--- src/rtl/cam_capture_ctrl.sv ---
// Frame capture controller: sequences whole camera frames into a ping-pong frame
// store, checks frame geometry, and hands finished buffers to a single reader.
module cam_capture_ctrl #(
    parameter int PIXEL_WIDTH = 8,
    parameter int H_ACTIVE    = 640,
    parameter int V_ACTIVE    = 480,
    parameter int ADDR_WIDTH  = 19
) (
    input  logic                     CLK,
    input  logic                     RST_N,
    input  logic                     iSTART,
    input  logic                     iSINGLE,
    input  logic                     iSTOP,
    input  logic                     iERR_CLR,
    input  logic                     iVSYNC,
    input  logic                     iHSYNC,
    input  logic                     iDE,
    input  logic [PIXEL_WIDTH-1:0]   iDATA_L,
    input  logic [PIXEL_WIDTH-1:0]   iDATA_R,
    input  logic                     iBUF_RELEASE,
    output logic                     oWR_EN,
    output logic                     oWR_BUF,
    output logic [ADDR_WIDTH-1:0]    oWR_ADDR,
    output logic [2*PIXEL_WIDTH-1:0] oWR_DATA,
    output logic                     oFRAME_DONE,
    output logic                     oRD_VALID,
    output logic                     oRD_BUF,
    output logic                     oBUSY,
    output logic                     oERR_SIZE,
    output logic [7:0]               oDROP_CNT
);

    localparam int PX_W = $clog2(H_ACTIVE + 1);
    localparam int LN_W = $clog2(V_ACTIVE + 2);
    localparam logic [PX_W-1:0] PX_MAX = PX_W'(H_ACTIVE);
    localparam logic [LN_W-1:0] LN_MAX = LN_W'(V_ACTIVE);
    localparam logic [LN_W-1:0] LN_SAT = LN_W'(V_ACTIVE + 1);

    typedef enum logic [1:0] {IDLE, WAIT_VS, CAPTURE} state_t;

    state_t                   r_state;
    logic                     r_single;
    logic                     r_stop_req;
    logic                     r_vs_d;
    logic                     r_hs_d;
    logic [1:0]               r_full;
    logic                     r_rd_buf;
    logic                     r_last_wr;
    logic                     r_wr_buf;
    logic [PX_W-1:0]          r_px;
    logic [LN_W-1:0]          r_ln;
    logic [ADDR_WIDTH-1:0]    r_addr;
    logic                     r_line_bad;
    logic                     r_wr_en;
    logic                     r_wr_buf_o;
    logic [ADDR_WIDTH-1:0]    r_wr_addr;
    logic [2*PIXEL_WIDTH-1:0] r_wr_data;
    logic                     r_frame_done;
    logic                     r_err;
    logic [7:0]               r_drop_cnt;

    logic                     w_vs_rise;
    logic                     w_vs_fall;
    logic                     w_hs_fall;
    logic                     w_rd_valid;
    logic                     w_release;
    logic                     w_alt_buf;
    logic                     w_buf_free;
    logic                     w_new_buf;
    logic                     w_px_ok;
    logic                     w_ln_ok;
    logic                     w_line_open;
    logic [LN_W-1:0]          w_ln_inc;
    logic [LN_W-1:0]          w_ln_eof;
    logic                     w_bad_eof;
    logic                     w_eof;
    logic                     w_good;
    logic [1:0]               w_full_next;
    logic                     w_rd_buf_next;

    assign w_vs_rise   = iVSYNC & ~r_vs_d;
    assign w_vs_fall   = ~iVSYNC & r_vs_d;
    assign w_hs_fall   = ~iHSYNC & r_hs_d;
    assign w_rd_valid  = r_full[r_rd_buf];
    assign w_release   = iBUF_RELEASE & w_rd_valid;

    // Prefer the buffer not written last so the reader always sees the newest frame.
    assign w_alt_buf   = ~r_last_wr;
    assign w_buf_free  = ~r_full[w_alt_buf] | ~r_full[r_last_wr];
    assign w_new_buf   = ~r_full[w_alt_buf] ? w_alt_buf : r_last_wr;

    assign w_px_ok     = (r_px < PX_MAX);
    assign w_ln_ok     = (r_ln < LN_MAX);
    assign w_line_open = (r_px != '0);
    assign w_ln_inc    = (r_ln == LN_SAT) ? r_ln : r_ln + 1'b1;

    // A last line that never saw an HSYNC fall is closed out by the VSYNC fall.
    assign w_ln_eof    = w_line_open ? w_ln_inc : r_ln;
    assign w_bad_eof   = r_line_bad | (w_line_open && (r_px != PX_MAX));
    assign w_eof       = (r_state == CAPTURE) && w_vs_fall;
    assign w_good      = w_eof && (w_ln_eof == LN_MAX) && !w_bad_eof;

    always_comb begin
        // NOTE: every signal written here gets a default first, so no path infers a latch.
        w_full_next   = r_full;
        w_rd_buf_next = r_rd_buf;
        if (w_release) begin
            w_full_next[r_rd_buf] = 1'b0;
        end
        if (w_good) begin
            w_full_next[r_wr_buf] = 1'b1;
        end
        if (w_release) begin
            if (w_full_next[~r_rd_buf]) begin
                w_rd_buf_next = ~r_rd_buf;
            end
        end else if (w_good && !w_rd_valid) begin
            w_rd_buf_next = r_wr_buf;
        end
    end

    // NOTE: all state below uses non-blocking assignments so every register samples pre-edge values.
    always_ff @(posedge CLK or negedge RST_N) begin
        if (!RST_N) begin
            r_state      <= IDLE;
            r_single     <= 1'b0;
            r_stop_req   <= 1'b0;
            r_vs_d       <= 1'b0;
            r_hs_d       <= 1'b0;
            r_full       <= 2'b00;
            r_rd_buf     <= 1'b0;
            r_last_wr    <= 1'b1;
            r_wr_buf     <= 1'b0;
            r_px         <= '0;
            r_ln         <= '0;
            r_addr       <= '0;
            r_line_bad   <= 1'b0;
            r_wr_en      <= 1'b0;
            r_wr_buf_o   <= 1'b0;
            r_wr_addr    <= '0;
            r_wr_data    <= '0;
            r_frame_done <= 1'b0;
            r_err        <= 1'b0;
            r_drop_cnt   <= 8'd0;
        end else begin
            r_vs_d       <= iVSYNC;
            r_hs_d       <= iHSYNC;
            r_wr_en      <= 1'b0;
            r_frame_done <= w_good;
            r_full       <= w_full_next;
            r_rd_buf     <= w_rd_buf_next;
            if (w_good) begin
                r_last_wr <= r_wr_buf;
            end
            if (w_eof && !w_good) begin
                r_err <= 1'b1;
            end else if (iERR_CLR) begin
                r_err <= 1'b0;
            end

            case (r_state)
                IDLE: begin
                    if (iSTOP) begin
                        r_state <= IDLE;
                    end else if (iSTART) begin
                        r_single <= 1'b0;
                        r_state  <= WAIT_VS;
                    end else if (iSINGLE) begin
                        r_single <= 1'b1;
                        r_state  <= WAIT_VS;
                    end
                end

                WAIT_VS: begin
                    if (iSTOP) begin
                        r_state <= IDLE;
                    end else if (w_vs_rise) begin
                        if (w_buf_free) begin
                            r_wr_buf   <= w_new_buf;
                            r_ln       <= '0;
                            r_line_bad <= 1'b0;
                            r_stop_req <= 1'b0;
                            r_state    <= CAPTURE;
                            if (iDE) begin
                                r_wr_en    <= 1'b1;
                                r_wr_buf_o <= w_new_buf;
                                r_wr_addr  <= '0;
                                r_wr_data  <= {iDATA_L, iDATA_R};
                                r_px       <= PX_W'(1);
                                r_addr     <= ADDR_WIDTH'(1);
                            end else begin
                                r_px   <= '0;
                                r_addr <= '0;
                            end
                        end else if (r_drop_cnt != 8'hFF) begin
                            r_drop_cnt <= r_drop_cnt + 8'd1;
                        end
                    end
                end

                CAPTURE: begin
                    if (iSTOP) begin
                        r_stop_req <= 1'b1;
                    end
                    if (w_vs_fall) begin
                        r_state <= (r_single || r_stop_req || iSTOP) ? IDLE : WAIT_VS;
                    end else begin
                        if (iDE) begin
                            if (w_px_ok && w_ln_ok) begin
                                r_wr_en    <= 1'b1;
                                r_wr_buf_o <= r_wr_buf;
                                r_wr_addr  <= r_addr;
                                r_wr_data  <= {iDATA_L, iDATA_R};
                                r_addr     <= r_addr + 1'b1;
                            end else begin
                                r_line_bad <= 1'b1;
                            end
                        end
                        if (w_hs_fall && w_line_open) begin
                            if (r_px != PX_MAX) begin
                                r_line_bad <= 1'b1;
                            end
                            r_ln <= w_ln_inc;
                            r_px <= '0;
                        end else if (iDE && w_px_ok && w_ln_ok) begin
                            r_px <= r_px + 1'b1;
                        end
                    end
                end

                default: r_state <= IDLE;
            endcase
        end
    end

    assign oWR_EN      = r_wr_en;
    assign oWR_BUF     = r_wr_buf_o;
    assign oWR_ADDR    = r_wr_addr;
    assign oWR_DATA    = r_wr_data;
    assign oFRAME_DONE = r_frame_done;
    assign oRD_VALID   = w_rd_valid;
    assign oRD_BUF     = r_rd_buf;
    assign oBUSY       = (r_state != IDLE);
    assign oERR_SIZE   = r_err;
    assign oDROP_CNT   = r_drop_cnt;

endmodule
--- config.mk ---
export PLATFORM = asap7
export DESIGN_NAME = cam_capture_ctrl
export DESIGN_NICKNAME = d
export VERILOG_FILES = /design/src/rtl/cam_capture_ctrl.sv
export SDC_FILE = /design/constraint.sdc
export NUM_CORES = 1
export LEC_CHECK = 0
export ABC_AREA = 1
export BUFFER_PORTS_ARGS = -buffer_cell BUFx2_ASAP7_75t_R
export CORE_ASPECT_RATIO = 1.25
export CORE_MARGIN = 2
export CORE_UTILIZATION = 30
export CORNER = TC
export DETAILED_ROUTE_END_ITERATION = 8
export HOLD_SLACK_MARGIN = 5.0
export PLACE_DENSITY_LB_ADDON = 0.12
export SETUP_SLACK_MARGIN = 2.0
export SLEW_MARGIN = 20
export SYNTH_ARGS = -nofsm -noshare
export SYNTH_HDL_FRONTEND = slang
export SYNTH_SLANG_ARGS = --single-unit
--- constraint.sdc ---
# times in ps, capacitances in fF
create_clock -name CLK -period 430 [get_ports CLK]
set_input_delay 64.5 -clock CLK [delete_from_list [all_inputs] [get_ports CLK]]
set_output_delay 64.5 -clock CLK [all_outputs]
set_load 1 [all_outputs]
==> impl_metrics.json <==
{
  "status": "complete, no violations",
  "hold_viol": 0,
  "yosysWarningCount": 1,
  "cp_max_fo": 24,
  "final_max_slew_viol_count": 0,
  "ys_ff_latch": 97,
  "synthCells": 555,
  "die_w_um": 18.26,
  "maxCapViolCount": 0,
  "setup_viol": 0,
  "rows": 65,
  "dieArea_um2": 398.4,
  "grt_max_degree": 58,
  "dr.pass1.iters": 3,
  "syn2layout_area_growth_pct": 19.66,
  "worst_hold_path.num_cells": 3,
  "synth-async-reset-ratio_pct": 100.0,
  "drt-total-wl_um": 1693,
  "grt_overflow_total": 0,
  "portBuffers": 75,
  "cts_max_level": 3,
  "rsz0062_at_grt": "false",
  "worstPathArrival_ps": 455,
  "vias": 5313,
  "synth_ff_type": "DFFASRHQNx1",
  "ioPinCount": 76,
  "hold_class": "in -> reg",
  "synth_area_um2": 76.24,
  "grt_pass1_vias": 5004,
  "gp_congestion": 0.5435,
  "clkTransAtPathRegs_ps": 30,
  "critPathCaptureType": "flop",
  "grt_pass1_wl_um": 2675,
  "drive_gt1_share_pct": 24.80,
  "ys_types": 37,
  "drc": 0,
  "diodes": 0,
  "cts_tree": "done",
  "cts_buffer_depth": 2,
  "relSlewSlack_pct": 48.32,
  "clk_latency_ps": 69,
  "vdd_ir_drop_max_mv": 1.651,
  "tns_ps": 0,
  "routedWlPerCell_um": 1.950,
  "cp.required_ps": 495,
  "ant_nets": 0,
  "dpl.hpwl_um": 1271,
  "p_leak_nw": 65.59,
  "numCtsBuffers": 9,
  "ctsResizeCount": 0,
  "placed_area_um2": 88.88,
  "path_class": "reg -> reg",
  "synth.avg_cell_area_um2": 0.1374,
  "initialDrtViolationCount": 112,
  "cts_root_buf": "BUFx4",
  "cts_hold_buf": 4,
  "start_util_pct": 30.59,
  "finalCriticalPeriod_ps": 390.3,
  "cts_setup_buffers": 0,
  "clock-sinks": 97,
  "worstMarginPinSlew_ps": 165.4,
  "nets": 759,
  "p_per_area_nw_per_um2": 7764,
  "fin_util_pct": 36.60,
  "finish.instance_area_um2": 91.23,
  "period_share_pct": 90.78,
  "rr_worst_depth": 10,
  "finClkSkew_ps": 5.587,
  "startpoint_type": "flop",
  "coreArea_um2": 249.2,
  "fp.dieH_um": 21.82,
  "seq_area_frac_synth_pct": 48.23,
  "max_freq_mhz": 2562,
  "track_usage_pct": 5.183,
  "via_per_inst": 6.121
}
sequential cells by signal, summed over array words and instances (netlist names), 2 cells and up:
name,flops
oWR_ADDR,19
r_addr,19
r_px,10
r_ln,9
oDROP_CNT,8
r_full,2
oWR_DATA,16
r_state,2
final timing paths:
kind / endpoint / slack, ps / start
worst max-delay path: oWR_DATA[4] / 40 / r_state[1]
worst min-delay path: oERR_SIZE / 15 / iERR_CLR
worst max register to register: oWR_DATA[4] / 40 / r_state[1]
worst min register to register: r_addr[11] / 55 / r_addr[11]
max in group asynchronous: r_addr[17] / 299 / RST_N
min in group asynchronous: r_px[6] / 16 / RST_N
per-layer routing:
metal	up-vias	wire [um]	part of all wire, %	global-route usage [%]
M7	-	0	0	0
M6	0	0	0	0
M5	0	56	3.3	1.739
M4	63	80	4.7	1.356
M3	202	868	51	10.82
M2	3006	687	41	11.20
M1	2042	-	-	-
critical path: stages, from the launching register on:
cell,delay [ps]
DFFASRHQNx1,79
INVx1,26
NAND2x1,16
INVx1,17
OAI21x1,20
OR3x1,46
NAND2x2,28
AND2x4,39
INVx3,35
BUFx3,44
AO21x1,27
logic make-up (layout without fill, tap and decap cells):
family / after synthesis / count (layout) / synth area share, %
XOR/XNOR: 9 / 9 / 1.893
flip-flops: 97 / 97 / 48.23
AO/OA/AOI/OAI: 131 / 131 / 17.75
other: 1 / 97 / 0.05737
buffers and inverters: 134 / 221 / 9.160
AND/OR/NAND/NOR: 183 / 183 / 22.91
cells in the final DEF, fill, tap and decap left out, drive strengths merged:
master / instances
OR3: 15
AND2: 22
OA21: 20
NAND2: 31
OA211: 4
AND3: 48
OAI22: 1
AOI21: 9
AO21: 61
OAI21: 18
OR4: 6
AO22: 4
AOI22: 1
AOI221: 1
NOR2: 49
INV: 119
AOI211: 1
TIEHI: 97
DFFASRHQN: 97
NAND3: 7
BUF: 102
OR2: 3
AO32: 11
XOR2: 9
NOR3: 2
synth_stat cells, types with 2 or more instances:
| master | count | area share (%) |
|---|---|---|
| AND2x2 | 19 | 2.2 |
| AND2x4 | 3 | 0.57 |
| AND3x1 | 47 | 5.4 |
| AO21x1 | 60 | 6.9 |
| AO22x2 | 3 | 0.57 |
| AO32x1 | 11 | 1.7 |
| AOI21x1 | 9 | 1.4 |
| BUFx2 | 15 | 1.4 |
| BUFx6f | 3 | 0.57 |
| DFFASRHQNx1 | 97 | 48 |
| INVx1 | 110 | 6.3 |
| INVx2 | 2 | 0.15 |
| NAND2x1 | 28 | 3.2 |
| NAND2x2 | 3 | 0.57 |
| NAND3x1 | 7 | 1.5 |
| NOR2x1 | 43 | 4.9 |
| NOR2x2 | 6 | 1.1 |
| NOR3x1 | 2 | 0.42 |
| OA211x2 | 4 | 0.61 |
| OA21x2 | 20 | 2.7 |
| OAI21x1 | 18 | 2.8 |
| OR2x2 | 3 | 0.34 |
| OR3x1 | 15 | 1.7 |
| OR4x1 | 6 | 0.80 |
| XOR2x2 | 9 | 1.9 |
metrics by stage:
step	power (mW)	std cells	hold slack (ps)	setup WS, ps
after floorplan	0.4808	651	37.83	81.97
after global placement	0.5490	846	55.29	47.67
after detailed placement	0.5504	846	56.38	42.98
after CTS	0.7184	866	7.407	37.25
after global routing	0.7418	868	10.68	17.59
final	0.7083	868	15.48	39.65
cell type report:
| class | instances | area [um^2] |
|---|---|---|
| Fill cell | 1311 | 158.0 |
| Sequential cell | 97 | 36.77 |
| Multi-Input combinational cell | 323 | 32.44 |
| Timing Repair Buffer | 90 | 6.882 |
| Inverter | 115 | 5.190 |
| Tie cell | 97 | 4.243 |
| Tap cell | 130 | 3.791 |
| Clock buffer | 12 | 1.531 |
| Clock inverter | 4 | 0.3791 |
where the power goes:
group	total, mW	internal (mW)	switching [mW]	leakage (nW)
Clock	0.168	0.0722	0.0954	2.46
Sequential	0.313	0.271	0.0418	14.9
Combinational	0.227	0.101	0.127	48.2
(Power assumes the default switching activity.)
